### config.mk
export PLATFORM = ihp-sg13g2
export DESIGN_NAME = cim_accum_bank
export DESIGN_NICKNAME = d
export VERILOG_FILES = /design/src/rtl/cim_accum_bank.sv
export SDC_FILE = /design/constraint.sdc
export NUM_CORES = 1
export LEC_CHECK = 0
export ABC_CLOCK_PERIOD_IN_PS = 3700
export BUFFER_PORTS_ARGS = -buffer_cell sg13g2_buf_2
export CORE_ASPECT_RATIO = 1.75
export CORE_MARGIN = 20
export CORE_UTILIZATION = 60
export DETAILED_ROUTE_END_ITERATION = 16
export HOLD_SLACK_MARGIN = 0.03
export PLACE_DENSITY_LB_ADDON = 0.3
export SETUP_SLACK_MARGIN = 0.1
export SLEW_MARGIN = 10
export SYNTH_ARGS = -nofsm -noshare
export SYNTH_HDL_FRONTEND = slang
export SYNTH_SLANG_ARGS = --single-unit
### constraint.sdc
create_clock -name clk -period 3.7 [get_ports clk]
set_clock_uncertainty 0.1 [all_clocks]
set_input_delay 0 -clock clk [delete_from_list [all_inputs] [get_ports clk]]
set_output_delay 0 -clock clk [all_outputs]
set_load 0.005 [all_outputs]
### src/rtl/cim_accum_bank.sv
// Addressed accumulator bank: ROWS signed words sharing one read-modify-write adder,
// with single-cycle write/read/row-clear and FSM-sequenced accumulate and full-bank clear.
module cim_accum_bank #(
    parameter int unsigned ROWS     = 8,
    parameter int unsigned WIDTH    = 16,
    parameter int unsigned ADDR_W   = $clog2(ROWS),
    parameter int unsigned SATURATE = 1
) (
    input  logic              clk,
    input  logic              rst,
    input  logic              cmd_valid,
    output logic              cmd_ready,
    input  logic [2:0]        cmd_op,
    input  logic [ADDR_W-1:0] cmd_addr,
    input  logic [WIDTH-1:0]  cmd_data,
    output logic              rd_valid,
    output logic [WIDTH-1:0]  rd_data,
    output logic              busy,
    output logic              ovf
);

    localparam logic [2:0] OP_WRITE   = 3'd1;
    localparam logic [2:0] OP_READ    = 3'd2;
    localparam logic [2:0] OP_ACCUM   = 3'd3;
    localparam logic [2:0] OP_CLR_ROW = 3'd4;
    localparam logic [2:0] OP_CLR_ALL = 3'd5;

    localparam logic [WIDTH-1:0] SAT_MAX = {1'b0, {(WIDTH-1){1'b1}}};
    localparam logic [WIDTH-1:0] SAT_MIN = {1'b1, {(WIDTH-1){1'b0}}};

    typedef enum logic [1:0] {
        IDLE      = 2'd0,
        ACC_WB    = 2'd1,
        CLR_SWEEP = 2'd2
    } state_t;

    state_t state;
    state_t state_next;

    logic [WIDTH-1:0]  rows [ROWS];
    logic [WIDTH:0]    sum_q;
    logic [ADDR_W-1:0] acc_addr;
    logic [ADDR_W-1:0] sweep_cnt;

    logic              accept_c;
    logic [WIDTH-1:0]  rd_word_c;
    logic [WIDTH:0]    acc_sum_c;
    logic              acc_ovf_c;
    logic [WIDTH-1:0]  acc_result_c;

    logic              wr_en_c;
    logic [ADDR_W-1:0] wr_addr_c;
    logic [WIDTH-1:0]  wr_data_c;
    logic              ovf_set_c;
    logic              ovf_clr_c;

    assign accept_c  = cmd_valid && cmd_ready;
    assign rd_word_c = rows[cmd_addr];
    assign acc_sum_c = {rd_word_c[WIDTH-1], rd_word_c} + {cmd_data[WIDTH-1], cmd_data};

    // Signed overflow shows up as disagreement between the two top bits of the extended sum.
    always_comb begin
        acc_ovf_c    = sum_q[WIDTH] ^ sum_q[WIDTH-1];
        acc_result_c = sum_q[WIDTH-1:0];
        if (SATURATE != 0 && acc_ovf_c) begin
            acc_result_c = sum_q[WIDTH] ? SAT_MIN : SAT_MAX;
        end
    end

    always_ff @(posedge clk) begin
        if (rst) begin
            state <= IDLE;
        end else begin
            state <= state_next;
        end
    end

    // Next state plus the single row write port shared by every command.
    always_comb begin
        state_next = state;
        wr_en_c    = 1'b0;
        wr_addr_c  = cmd_addr;
        wr_data_c  = '0;
        ovf_set_c  = 1'b0;
        ovf_clr_c  = 1'b0;
        case (state)
            IDLE: begin
                if (accept_c) begin
                    case (cmd_op)
                        OP_WRITE: begin
                            wr_en_c   = 1'b1;
                            wr_data_c = cmd_data;
                        end
                        OP_ACCUM:   state_next = ACC_WB;
                        OP_CLR_ROW: wr_en_c = 1'b1;
                        OP_CLR_ALL: state_next = CLR_SWEEP;
                        default:    ;
                    endcase
                end
            end
            ACC_WB: begin
                wr_en_c    = 1'b1;
                wr_addr_c  = acc_addr;
                wr_data_c  = acc_result_c;
                ovf_set_c  = acc_ovf_c;
                state_next = IDLE;
            end
            CLR_SWEEP: begin
                wr_en_c   = 1'b1;
                wr_addr_c = sweep_cnt;
                if (sweep_cnt == ADDR_W'(ROWS - 1)) begin
                    ovf_clr_c  = 1'b1;
                    state_next = IDLE;
                end
            end
            default: state_next = IDLE;
        endcase
    end

    always_ff @(posedge clk) begin
        if (rst) begin
            for (int i = 0; i < int'(ROWS); i++) begin
                rows[i] <= '0;
            end
            sum_q     <= '0;
            acc_addr  <= '0;
            sweep_cnt <= '0;
            cmd_ready <= 1'b1;
            busy      <= 1'b0;
            rd_valid  <= 1'b0;
            rd_data   <= '0;
            ovf       <= 1'b0;
        end else begin
            if (wr_en_c) begin
                rows[wr_addr_c] <= wr_data_c;
            end
            cmd_ready <= (state_next == IDLE);
            busy      <= (state_next != IDLE);
            rd_valid  <= accept_c && (cmd_op == OP_READ);
            if (accept_c && cmd_op == OP_READ) begin
                rd_data <= rd_word_c;
            end
            if (accept_c && cmd_op == OP_ACCUM) begin
                sum_q    <= acc_sum_c;
                acc_addr <= cmd_addr;
            end
            if (accept_c && cmd_op == OP_CLR_ALL) begin
                sweep_cnt <= '0;
            end else if (state == CLR_SWEEP) begin
                sweep_cnt <= sweep_cnt + ADDR_W'(1);
            end
            if (ovf_clr_c) begin
                ovf <= 1'b0;
            end else if (ovf_set_c) begin
                ovf <= 1'b1;
            end
        end
    end

endmodule
### ihp-sg13g2_excerpts/config.mk
# Excerpt of ihp-sg13g2/config.mk
# A value set with ?= is a default, which the design's own settings replace.
export DONT_USE_CELLS += \
sg13g2_lgcp_1 \
sg13g2_sighold \
sg13g2_slgcp_1 \
sg13g2_dfrbp_2
export IO_PLACER_V ?= Metal2
export IO_PLACER_H ?= Metal3
export MIN_ROUTING_LAYER    ?= Metal2
export MAX_ROUTING_LAYER    ?= Metal5
### ihp-sg13g2_excerpts/tech.lef
# Excerpt of ihp-sg13g2/lef/sg13g2_tech.lef
LAYER Metal1
  TYPE ROUTING ;
  DIRECTION HORIZONTAL ;
  PITCH 0.42 ;
  WIDTH 0.16 ;
END Metal1
LAYER Metal2
  TYPE ROUTING ;
  DIRECTION VERTICAL ;
  PITCH 0.48 ;
  WIDTH 0.20 ;
END Metal2
LAYER Metal3
  TYPE ROUTING ;
  DIRECTION HORIZONTAL ;
  PITCH 0.42 ;
  WIDTH 0.20 ;
END Metal3
LAYER Metal4
  TYPE ROUTING ;
  DIRECTION VERTICAL ;
  PITCH 0.48 ;
  WIDTH 0.20 ;
END Metal4
LAYER Metal5
  TYPE ROUTING ;
  DIRECTION HORIZONTAL ;
  PITCH 0.42 ;
  WIDTH 0.20 ;
END Metal5
# Excerpt of ihp-sg13g2/lef/sg13g2_stdcell.lef
SITE CoreSite
  CLASS CORE ;
  SIZE 0.48 BY 3.78 ;
END CoreSite
### ihp-sg13g2_excerpts/setRC.tcl
# Excerpt of ihp-sg13g2/setRC.tcl
# Resistance in kohm and capacitance in pF, per um of wire. Final timing uses extracted values instead.
set_layer_rc -layer Metal2 -resistance 2.53519E-03 -capacitance 1.69121E-04
set_layer_rc -layer Metal3 -resistance 1.54329E-03 -capacitance 1.82832E-04
set_layer_rc -layer Metal4 -resistance 6.31424E-04 -capacitance 1.66454E-04
set_layer_rc -layer Metal5 -resistance 6.84051E-04 -capacitance 8.57431E-05
set_wire_rc -signal -resistance 2.07259E-03 -capacitance 1.73072E-04
set_wire_rc -clock -resistance 2.48603E-03 -capacitance 1.44812E-04
### ihp-sg13g2_excerpts/cells.lib
/* Parts of the Liberty data used for synthesis and timing (excerpt, values as in the source).
   Cells: for some kinds of gate, the type with the most instances after synthesis of the first run.
   It also covers part of the worst setup path after layout of the first run. Delay tables are given
   for some arcs of that path. Of an arc's conditions, only those that set its delay on the path are
   kept. Further tables are examples, with their first few index points only. Other cells,
   attributes and tables are omitted. */
/* ihp-sg13g2/lib/sg13g2_stdcell_typ_1p20V_25C.lib */
library (sg13g2_stdcell_typ_1p20V_25C) {
  delay_model : table_lookup;
  capacitive_load_unit (1,pf);
  leakage_power_unit : "1pW";
  time_unit : "1ns";
  voltage_unit : "1V";
  nom_temperature : 25;
  nom_voltage : 1.2;
  operating_conditions (sg13g2_stdcell_typ_1p20V_25C) {
    process : 1;
    temperature : 25;
    voltage : 1.2;
  }
  lu_table_template (TIMING_DELAY_7x7ds1) {
    variable_1 : input_net_transition;
    variable_2 : total_output_net_capacitance;
  }
  power_lut_template (passive_POWER_7x1ds1) {
    variable_1 : input_transition_time;
  }
  cell (sg13g2_a221oi_1) {
    area : 14.5152;
    pin (Y) {
      direction : "output";
      function : "!((A1*A2)+(B1*B2)+C1)";
      timing () {
        related_pin : "B2";
        timing_sense : negative_unate;
        timing_type : combinational;
        when : "(A1 * !A2 * B1 * !C1)";
        cell_rise (TIMING_DELAY_7x7ds1) {
          index_1 ("0.0186, 0.0966, 0.174, 0.3294, 0.6408, 1.263, 2.5074");
          index_2 ("0.001, 0.0234, 0.039, 0.0648, 0.108, 0.18, 0.3");
          values ( \
            "0.107336, 0.3069, 0.444153, 0.670791, 1.05023, 1.68157, 2.73412", \
            "0.136267, 0.33759, 0.475176, 0.70241, 1.08132, 1.71433, 2.76564", \
            "0.157489, 0.364341, 0.502094, 0.729024, 1.10886, 1.74051, 2.79396", \
            "0.190059, 0.415989, 0.55627, 0.784059, 1.16386, 1.79589, 2.8489", \
            "0.23475, 0.5061, 0.657984, 0.894278, 1.27707, 1.90975, 2.9628", \
            "0.292029, 0.639331, 0.81966, 1.08393, 1.48967, 2.13348, 3.18669", \
            "0.375875, 0.83052, 1.06028, 1.38107, 1.84952, 2.54799, 3.6347" \
          );
        }
      }
    }
    pin (A1) {
      direction : "input";
      capacitance : 0.00296655;
    }
    pin (A2) {
      direction : "input";
      capacitance : 0.00300247;
    }
    pin (B1) {
      direction : "input";
      capacitance : 0.00292453;
    }
    pin (B2) {
      direction : "input";
      capacitance : 0.00302059;
    }
    pin (C1) {
      direction : "input";
      capacitance : 0.0028559;
    }
  }
  cell (sg13g2_buf_1) {
    area : 7.2576;
    cell_leakage_power : 110.317;
    pin (X) {
      direction : "output";
      function : "A";
    }
    pin (A) {
      direction : "input";
      capacitance : 0.00226339;
    }
  }
  cell (sg13g2_buf_2) {
    area : 9.072;
    pin (X) {
      direction : "output";
      function : "A";
      timing () {
        related_pin : "A";
        timing_sense : positive_unate;
        timing_type : combinational;
        cell_rise (TIMING_DELAY_7x7ds1) {
          index_1 ("0.0186, 0.0966, 0.174, 0.3294, 0.6408, 1.263, 2.5074");
          index_2 ("0.001, 0.0468, 0.078, 0.1296, 0.216, 0.36, 0.6");
          values ( \
            "0.0560683, 0.126202, 0.169967, 0.241918, 0.362315, 0.562233, 0.895548", \
            "0.0935084, 0.164723, 0.20844, 0.280341, 0.400506, 0.601202, 0.934418", \
            "0.117733, 0.190429, 0.234213, 0.306203, 0.42641, 0.626761, 0.960431", \
            "0.152792, 0.229717, 0.272788, 0.344359, 0.46425, 0.664215, 0.997503", \
            "0.200937, 0.287749, 0.330368, 0.401223, 0.520785, 0.719891, 1.05289", \
            "0.26609, 0.368462, 0.411913, 0.48229, 0.601108, 0.800279, 1.13212", \
            "0.354724, 0.48041, 0.528316, 0.600564, 0.719995, 0.917843, 1.24889" \
          );
        }
      }
    }
    pin (A) {
      direction : "input";
      capacitance : 0.00261926;
    }
  }
  cell (sg13g2_dfrbpq_1) {
    area : 48.9888;
    cell_leakage_power : 510.516;
    pin (Q) {
      direction : "output";
      function : "IQ";
    }
    pin (CLK) {
      direction : "input";
      capacitance : 0.00276968;
      internal_power () {
        rise_power (passive_POWER_7x1ds1) {
          index_1 ("0.0186, 0.0966, 0.174");
          values ( \
            "0.0110468, 0.0106605, 0.0106869" \
          );
        }
      }
    }
    pin (D) {
      direction : "input";
      capacitance : 0.00141962;
    }
    pin (RESET_B) {
      direction : "input";
      capacitance : 0.00508666;
    }
    ff (IQ,IQN) {
      clear : "RESET_B'";
      clocked_on : "CLK";
      next_state : "D";
    }
  }
  cell (sg13g2_nand2_1) {
    area : 7.2576;
    cell_leakage_power : 81.2456;
    pin (Y) {
      direction : "output";
      function : "!(A*B)";
    }
    pin (A) {
      direction : "input";
      capacitance : 0.00288593;
    }
    pin (B) {
      direction : "input";
      capacitance : 0.00297812;
    }
  }
  cell (sg13g2_nor2_1) {
    area : 7.2576;
    cell_leakage_power : 82.9235;
    pin (Y) {
      direction : "output";
      function : "!(A+B)";
    }
    pin (A) {
      direction : "input";
      capacitance : 0.00304068;
    }
    pin (B) {
      direction : "input";
      capacitance : 0.00291906;
    }
  }
  cell (sg13g2_o21ai_1) {
    area : 9.072;
    cell_leakage_power : 126.64;
    pin (Y) {
      direction : "output";
      function : "!((A1+A2)*B1)";
    }
    pin (A1) {
      direction : "input";
      capacitance : 0.00337155;
    }
    pin (A2) {
      direction : "input";
      capacitance : 0.0033406;
    }
    pin (B1) {
      direction : "input";
      capacitance : 0.00320963;
    }
  }
}
* Use of the excerpt's cells after synthesis of the first run *
cells by type
  cell              number  area of all instances (sq um)
  nand2_1           187     1357.2
  dfrbpq_1          173     8475.1
  o21ai_1           159     1442.4
  nor2_1            89      645.9
  buf_1             81      587.9
  a221oi_1          8       116.1
  buf_2             6       54.4
  other types (27)  344     4472.3
  total             1047    17151.3

* Cell delays on the worst setup path of the routed design of the first run *
With extracted wires. A load is pins plus wire; the timer also models wire resistance, so a delay can differ from the table's value at that load.

start of the path
  path kind = in2reg
  arrival at the input port = 0.0000 ns

arc by arc
  cell           arc      edges         wire delay to the input (ns)  slew at the input (ns)  fanout  output load (pF)  arc delay (ns)
  dlygate4sd3_1  A to X   rise to rise  0.0000                        0.0000                  1       0.0047            0.3481
  buf_2          A to X   rise to rise  0.0001                        0.0404                  7       0.0631            0.1590
  buf_1          A to X   rise to rise  0.0014                        0.1348                  8       0.0683            0.2844
  mux4_1         S0 to X  rise to rise  0.0004                        0.2816                  1       0.0035            0.2270
  mux2_1         A0 to X  rise to rise  0.0000                        0.0420                  6       0.0331            0.1846
  a22oi_1        A2 to Y  rise to fall  0.0004                        0.1435                  1       0.0064            0.1176
  nor4_2         C to Y   fall to rise  0.0000                        0.0741                  3       0.0243            0.2486
  o21ai_1        A1 to Y  rise to fall  0.0007                        0.2548                  3       0.0120            0.1648
  a221oi_1       B2 to Y  fall to rise  0.0001                        0.1118                  2       0.0082            0.2051
  o21ai_1        A2 to Y  rise to fall  0.0001                        0.1689                  5       0.0219            0.1874
  a21oi_1        A2 to Y  fall to rise  0.0003                        0.1700                  1       0.0054            0.1277
  o21ai_1        A2 to Y  rise to fall  0.0000                        0.1066                  2       0.0066            0.0914
  o21ai_1        B1 to Y  fall to rise  0.0000                        0.0594                  1       0.0042            0.0511
  dlygate4sd3_1  A to X   rise to rise  0.0000                        0.0848                  1       0.0042            0.3907
  nand3_1        C to Y   rise to fall  0.0000                        0.0388                  1       0.0029            0.0755
  dlygate4sd3_1  A to X   fall to fall  0.0000                        0.0721                  1       0.0052            0.4033
  a21oi_1        A2 to Y  fall to rise  0.0001                        0.0431                  1       0.0047            0.0858

end of the path
  arrival time = 3.3562 ns
  required time = 3.8354 ns
  path slack = 0.4792 ns

==> results of run 1 <==
[power groups by stage]
stage | Clock [W] | Combinational, W | Sequential, W
2_1_floorplan | 0 | 0.000159 | 0.00257
3_3_place_gp | 0 | 0.000197 | 0.00258
3_5_place_dp | 0 | 0.000199 | 0.00258
4_1_cts | 0.00191 | 0.000220 | 0.00255
5_1_grt | 0.00199 | 0.000245 | 0.00255
6_report | 0.00191 | 0.000226 | 0.00255
[metal layers]
| layer | wire [um] | vias to the layer above |
|---|---|---|
| Metal1 | - | 4093 |
| Metal2 | 18800 | 3567 |
| Metal3 | 12500 | 296 |
| Metal4 | 1940 | 0 |
| Metal5 | 0 | - |
[synthesized netlist by cell type (all sizes together), types with 2 or more instances]
library cell and number:
a21o 3, a21oi 23, a221oi 8, a22oi 5, and2 10, buf 92
dfrbpq 173, inv 14, mux2 19, mux4 31, nand2 187, nand2b 137
nand3 9, nand3b 2, nand4 2, nor2 91, nor2b 11, nor3 26
nor4 5, o21ai 159, or2 11, xnor2 19, xor2 7
[final cells by class]
| cell class | count | area, sq um |
|---|---|---|
| clock buffers | 49 | 1500 |
| clock inverters | 13 | 70.8 |
| fillers | 1140 | 7090 |
| inverters | 14 | 76.2 |
| multi-input cells | 767 | 7800 |
| flip-flops and latches | 173 | 8480 |
| tie cells | 173 | 1260 |
| repair buffers | 167 | 1620 |
[logic make-up after synthesis]
kind of cell	Yosys count	share of synthesized area [%]
AND/OR/NAND/NOR	493	23.5
flip-flops	173	49.4
other	1	0.0423
buffers and inverters	106	5.08
AO/OA/AOI/OAI	198	10.8
XOR/XNOR	26	2.20
multiplexers	50	8.92
[registers in the layout, indices dropped and copies added, names as in the netlist, 2 cells and up]
register and flops:
sum_q 17, rd_data 16, state 2, sweep_cnt 3, rows 128, acc_addr 3
[worst min-delay path: cells and delay by family]
kind,cells,cell delay [ns]
buf+inv,2,0.44
compound gates,1,0.04
[what timing repair did]
item                      4_1_cts  5_1_grt
hold endpoints to repair      114        0
hold buffers                   36        0
setup buffers                   0        0
[worst min path at each step]
stage	endpoint	startpoint
2_1_floorplan	busy	busy
3_3_place_gp	ovf	rst
3_5_place_dp	ovf	rst
4_1_cts	ovf	rst
5_1_grt	ovf	rst
6_report	ovf	rst
[metrics by stage]
stage	utilization, %	power (W)	hold WS, ns
6_report	74.6	0.00469	0.0659
5_1_grt	74.6	0.00478	0.0578
4_1_cts	74.6	0.00468	0.0393
3_5_place_dp	66.8	0.00277	0.0666
3_3_place_gp	66.8	0.00277	0.0633
2_1_floorplan	-	0.00273	0.0551
[placed cells by master (no fill, tap or decap)]
cell           count
nand2_1          187
dfrbpq_1         173
tiehi            173
o21ai_1          159
nand2b_1         137
nor2_1            89
buf_1             86
buf_2             45
dlygate4sd3_1     36
buf_8             33
mux4_1            31
inv_1             27
nor3_1            25
a21oi_1           23
xnor2_1           19
mux2_1            17
buf_16            16
or2_1             11
nor2b_1           11
and2_1            10
nand3_1            9
a221oi_1           8
xor2_1             7
a22oi_1            5
nor4_1             3
a21o_1             3
nand3b_1           2
mux2_2             2
nor4_2             2
nand4_1            2
nor2_2             2
nor3_2             1
or3_1              1
and3_1             1
==> summary.md, run 1 <==
| Metric | Value |
|---|---|
| Vias in the first global route | 7846 |
| WP depth | 17 |
| Pre-antenna DRT Iters | 5 |
| Final Net Count | 1370 |
| Wirelength per Cell | 24.5 um |
| Largest net degree at the start of global routing | 17 |
| N_diodes | 0 |
| CP delay by family, top | buffers and inverters |
| Cell internal pwr | 0.00396 W |
| Final TNS setup | 0 ns |
| Routability congestion estimate | 0.493 |
| Vias | 7956 |
| #FFs+latches synth | 173 |
| HPWL after detailed placement | 24300 um |
| NetSw | 0.000737 W |
| CTS tree | built |
| H-tree depth | 5 |
| Row count | 58 |
| Netlist cell types | 34 |
| Final Setup Violations | 0 |
| Share of the synthesized area in the top cell type | 49.4% |
| Maximum VDD drop | 0.00332 V |
| Run status | finished, violations left |
| Initial antenna violation count | 0 |
| Design Area, Final | 0.0208 sq mm |
| Worst Hold Path Cells | 3 |
| Clock period minus worst slack | 3.22 ns |
| Most used cell, CP | o21ai_1 |
| Max_slew headroom | 74.4% |
| Leak pwr | 586 nW |
| Dominant cell type by area after synthesis | dfrbpq_1 |
| Worst setup path end | sum_q[12] |
| DIE HEIGHT | 264 um |
| Final ANT Viol Nets | 0 |
| Clock share of power | 40.8% |
| Kind of critical path | primary input to flop |
| Max-fanout violation count | 1 |
| First-pass GRT wire length | 52700 um |
| I/O pin count | 45 |
| Total die area | 0.0442 sq mm |
| Logic gate share of total power | 4.8% |
| Metal2 usage | 29.3% |
| Via/cell ratio | 5.87 |
| Sink Count | 173 |
| Crit. End Element | flop |
| Grt Metal4 use | 0.175% |
| Grt ovf | 0 |
| Metal3 Use GR | 13.5% |
| Num tapcells | 0 |
| Reg-to-Reg End | sum_q[12] |
| Sequential Power Share | 54.4% |
| Share of layout cells above drive strength 1 | 7.45% |
| Synthesis Warnings | 1 |
| Top FF cell, synth | dfrbpq_1 |
| Number of I/O port buffers | 44 |
| Clock buffer depth | 3 |
| Max Clock Freq | 0.310 GHz |
| Dpl cells | 1258 |
| Slowest-stage cell, CP | dlygate4sd3_1 |
| Required @ worst endpoint | 3.84 ns |
| RSZ-0062 raised after global routing | no |
| WL final | 33200 um |
| Sw frac | 15.7% |
| GRT Total Usage | 10.2% |
| P per Cell Area | 226 mW/mm^2 |
| Worst min path class | primary input to flop |
| Sequential-to-total area share from yosys stat | 49.4% |
| DR iter-0 viols | 505 |
| MaxCap Viol Count | 0 |
| Skew-Pair Late Insertion Delay | 0.37 ns |
| Failing checks | fanout limit |
| Crit path max fanout | 8 |
| Initial Util | 61.5% |
| Post-CTS resize count | 0 |
| Core Box Area | 0.0279 sq mm |
| Syn-to-layout area delta | 21.3% |
| Arrival time worst endpoint | 3.36 ns |
| Post-place instance area | 0.0186 sq mm |
| Worst-Margin Slew | 0.641 ns |
| Final period utilization | 87.0% |
| Crit path cell chain | dlygate4sd3_1, buf_2, buf_1, mux4_1, mux2_1, a22oi_1, nor4_2, o21ai_1, a221oi_1, o21ai_1, a21oi_1, o21ai_1, o21ai_1, dlygate4sd3_1, nand3_1, dlygate4sd3_1, a21oi_1 |
| Hold Vio Cnt, Final | 0 |
| Reg2reg setup slack | 0.77 ns |
| Mapped Cells | 1047 |
| Reg2Reg Launch Point | rows[0][2] |
| Synth area leaders | dfrbpq_1 (49%), o21ai_1 (8.4%), nand2_1 (7.9%), nand2b_1 (7.2%), mux4_1 (6.9%) |
| Max-slew violations | 0 |
| GR peak layer | Metal2 |
| Die width | 168 um |
| Setup WS pre-CTS | 1.01 ns |
| Average size of a mapped cell | 16.4 sq um |
| Largest stage delay, worst path | 0.40 ns |
| Worst Setup SP | cmd_addr[0] |
| # DRC | 0 |
| CTS clk-pin slew, worst paths | 0.03 ns |
| Non-filler instance count after layout | 1356 |
| Cells on worst reg2reg path | 14 |
| Crit path launch type | primary input |
| Fin worst setup slack | 0.479 ns |
| TritonCTS Buffers | 49 |
| Syn Std Cell Area | 0.0172 sq mm |
| Clk root buf | buf_8 |
| Worst Path Buf+Inv | 5 |
(Power assumes the default switching activity.)
==> run 2: changes to the inputs <==
--- a/config.mk
+++ b/config.mk
@@ -5,7 +5,7 @@
 export SDC_FILE = /design/constraint.sdc
 export NUM_CORES = 1
 export LEC_CHECK = 0
-export ABC_CLOCK_PERIOD_IN_PS = 3700
+export ABC_CLOCK_PERIOD_IN_PS = 3560
 export BUFFER_PORTS_ARGS = -buffer_cell sg13g2_buf_2
 export CORE_ASPECT_RATIO = 1.75
 export CORE_MARGIN = 20
==> constraint.sdc (replaced) <==
create_clock -name clk -period 3.56 [get_ports clk]
set_clock_uncertainty 0.1 [all_clocks]
set_input_delay 0 -clock clk [delete_from_list [all_inputs] [get_ports clk]]
set_output_delay 0 -clock clk [all_outputs]
set_load 0.02 [all_outputs]
==> run 2 against run 1 <==
Net effect: the flow still finishes with violations (fanout limit); clock-buffer cell count unchanged; non-clock buffer count unchanged; clock power up 4%; critical path depth unchanged; flip-flop and latch count unchanged; via count up 2.2%; final cell count unchanged; power up 4.1%; die area unchanged; register-to-register slack worse by 0.15 ns; wire length up 2.9%; critical path type unchanged; largest power group unchanged.
==> summary.md, run 2 (synthesis gave the netlist of run 1 again) <==
| Metric | Value |
|---|---|
| Post-CTS Repair Setup Buffers | 0 (unchanged) |
| Initial Util | 61.5% (unchanged) |
| Kind of critical path | primary input to flop (unchanged) |
| Max-fanout violation count | 1 (unchanged) |
| Clock buffer depth | 3 (unchanged) |
| Arrival time worst endpoint | 3.24 ns (was 3.36 ns) |
| Worst min path class | primary input to flop (unchanged) |
| Most used cell, CP | o21ai_1 (unchanged) |
| WL final | 34100 um (was 33200 um) |
| Non-filler instance count after layout | 1356 (unchanged) |
| Failing checks | fanout limit (unchanged) |
| Maximum VDD drop | 0.00688 V (was 0.00332 V) |
| Largest registers | rows (128), sum_q (17), rd_data (16) (unchanged) |
| Crit path launch type | primary input (unchanged) |
| Skew-Pair Late Insertion Delay | 0.37 ns (about the same) |
| Final Util | 74.5% (was 74.6%) |
| Final TNS setup | 0 ns (unchanged) |
| Run status | finished, violations left (unchanged) |
| P per Cell Area | 235 mW/mm^2 (was 226 mW/mm^2) |
| RSZ-0062 raised after global routing | no (unchanged) |
| N_diodes | 0 (unchanged) |
| NetSw | 0.000773 W (was 0.000737 W) |
| Sw frac | 15.8% (was 15.7%) |
| Logic gate share of total power | 4.9% (was 4.8%) |
| Final period utilization | 87.2% |
| Most common cell after layout, fill and taps aside | nand2_1 (unchanged) |
| Pre-antenna DRT Iters | 4 (was 5) |
| Fill cell count | 1217 (was 1140) |
| Dpl cells | 1260 (was 1258) |
| Worst Path Buf+Inv | 5 (unchanged) |
| Setup WS pre-CTS | 0.959 ns (was 1.01 ns) |
| Clock share of power | 40.7% (was 40.8%) |
| Largest register FFs | 128 (unchanged) |
| Final Net Count | 1370 (unchanged) |
| HPWL after detailed placement | 24700 um (was 24300 um) |
| Via/cell ratio | 6.00 (was 5.87) |
| Most frequent cells in the layout | nand2_1 (187), dfrbpq_1 (173), tiehi (173), o21ai_1 (159), nand2b_1 (137) (unchanged) |
| Number of I/O port buffers | 44 (unchanged) |
| Routability congestion estimate | 0.490 (was 0.493) |
| Worst-Margin Slew | 0.722 ns (was 0.641 ns) |
| Required @ worst endpoint | 3.70 ns (was 3.84 ns) |
| Cell internal pwr | 0.00411 W (was 0.00396 W) |
| TritonCTS Buffers | 49 (unchanged) |
| Core Box Area | 0.0279 sq mm (unchanged) |
| CP delay by family, top | buffers and inverters (unchanged) |
| CTS tree | built (unchanged) |
| Clk root buf | buf_8 (unchanged) |
| Sink Count | 173 (unchanged) |
| H-tree depth | 5 (unchanged) |
| Final Setup Violations | 0 (unchanged) |
| DIE HEIGHT | 264 um (unchanged) |
| Syn-to-layout area delta | 21.2% (was 21.3%) |
| DR iter-0 viols | 539 (was 505) |
| Leak pwr | 573 nW (was 586 nW) |
| First-pass GRT wire length | 53300 um (was 52700 um) |
| Crit path cell chain | dlygate4sd3_1, buf_2, buf_1, mux4_1, mux2_1, a22oi_1, nor4_2, o21ai_1, a221oi_1, o21ai_1, a21oi_1, o21ai_1, o21ai_1, dlygate4sd3_1, nand3_1, dlygate4sd3_1, a21oi_1 (unchanged) |
| Initial antenna violation count | 0 (unchanged) |
| Total die area | 0.0442 sq mm (unchanged) |
| Hold Vio Cnt, Final | 0 (unchanged) |
| Sequential Power Share | 54.3% (was 54.4%) |
| Max_slew headroom | 71.2% (was 74.4%) |
| Total design power | 0.00489 W (was 0.00469 W) |
| Largest stage delay, worst path | 0.41 ns (was 0.40 ns) |
| Row count | 58 (unchanged) |
| Clock period minus worst slack | 3.11 ns |
| Final ANT Viol Nets | 0 (unchanged) |
| Top register by number of flip-flops | rows (unchanged) |
| Max Clock Freq | 0.322 GHz |
| Grt ovf | 0 (unchanged) |
| Die width | 168 um (unchanged) |
| I/O pin count | 45 (unchanged) |
| GRT Total Usage | 10.5% (was 10.2%) |
| Post-CTS resize count | 0 (unchanged) |
| MaxCap Viol Count | 0 (unchanged) |
| Max-slew violations | 0 (unchanged) |
| Fin worst setup slack | 0.454 ns (was 0.479 ns) |
| Largest net degree at the start of global routing | 17 (unchanged) |
| CTS clk-pin slew, worst paths | 0.03 ns (about the same) |
| # DRC | 0 (unchanged) |
| Crit. End Element | flop (unchanged) |
| Share of layout cells above drive strength 1 | 7.67% (was 7.45%) |
| Num tapcells | 0 (unchanged) |
| Vias in the first global route | 7859 (was 7846) |
| Wirelength per Cell | 25.2 um (was 24.5 um) |
| Vias | 8133 (was 7956) |
| Crit path max fanout | 8 (unchanged) |
| Slowest-stage cell, CP | dlygate4sd3_1 (unchanged) |
==> run 2: cell count changes in the layout (fill, tap and decap cells not counted), sizes merged <==
cell / previous run / this run
dlygate4sd3: 36 / 34
buf: 180 / 182
==> run 2: routing by layer <==
| layer | GRT usage (%) | up-vias | routed length [um] |
|---|---|---|---|
| Metal4 | 0.371 | 6 | 2220 |
| Metal3 | 13.7 | 364 | 12700 |
| Metal2 | 29.8 | 3662 | 19200 |
| Metal5 | 0 | - | 22 |
| Metal1 | - | 4101 | - |
==> run 2: repair_timing <==
action,CTS,global route
endpoints found under the setup margin,0,0
hold buffers,34,0
hold endpoints to repair,112,0
==> run 2: through the flow <==
step | hold WS, ns | cell area, sq um
2_1_floorplan | 0.0571 | 18400
3_3_place_gp | 0.0901 | 18700
3_5_place_dp | 0.0873 | 18700
4_1_cts | 0.0359 | 20800
5_1_grt | 0.0500 | 20800
6_report | 0.0578 | 20800
==> run 2: worst reg2reg max path: stages (launching register included) <==
cell           delay, ns
dfrbpq_1            0.20
mux4_1              0.17
mux2_1              0.18
a22oi_1             0.13
nor4_2              0.22
o21ai_1             0.16
a221oi_1            0.21
o21ai_1             0.19
a21oi_1             0.12
o21ai_1             0.10
o21ai_1             0.05
dlygate4sd3_1       0.39
nand3_1             0.09
dlygate4sd3_1       0.41
a21oi_1             0.08
==> run 2: worst paths after layout <==
check,startpoint,endpoint,slack (ns),cells past startpoint
worst max-delay path,cmd_addr[1],sum_q[12],0.45,17
worst min-delay path,cmd_addr[2],rd_data[2],0.06,4
worst max register to register,rows[3][1],sum_q[12],0.62,14
worst min register to register,rd_data[3],rd_data[3],0.20,2
==> run 2: final cells by class <==
class,count,area [sq um],share of cell area (%)
clock inverters,13,70.8,0.340
tie cells,173,1260,6.04
flip-flops and latches,173,8480,40.8
multi-input cells,767,7800,37.5
repair buffers,167,1610,7.73
clock buffers,49,1500,7.24
inverters,14,76.2,0.367
==> run 2: power by group through the flow <==
stage	combinational, W	clock (W)	sequential, W
floorplan	0.000166	0	0.00268
global placement	0.000210	0	0.00268
detailed placement	0.000211	0	0.00268
CTS	0.000233	0.00200	0.00265
global route	0.000259	0.00207	0.00265
finish	0.000241	0.00199	0.00265
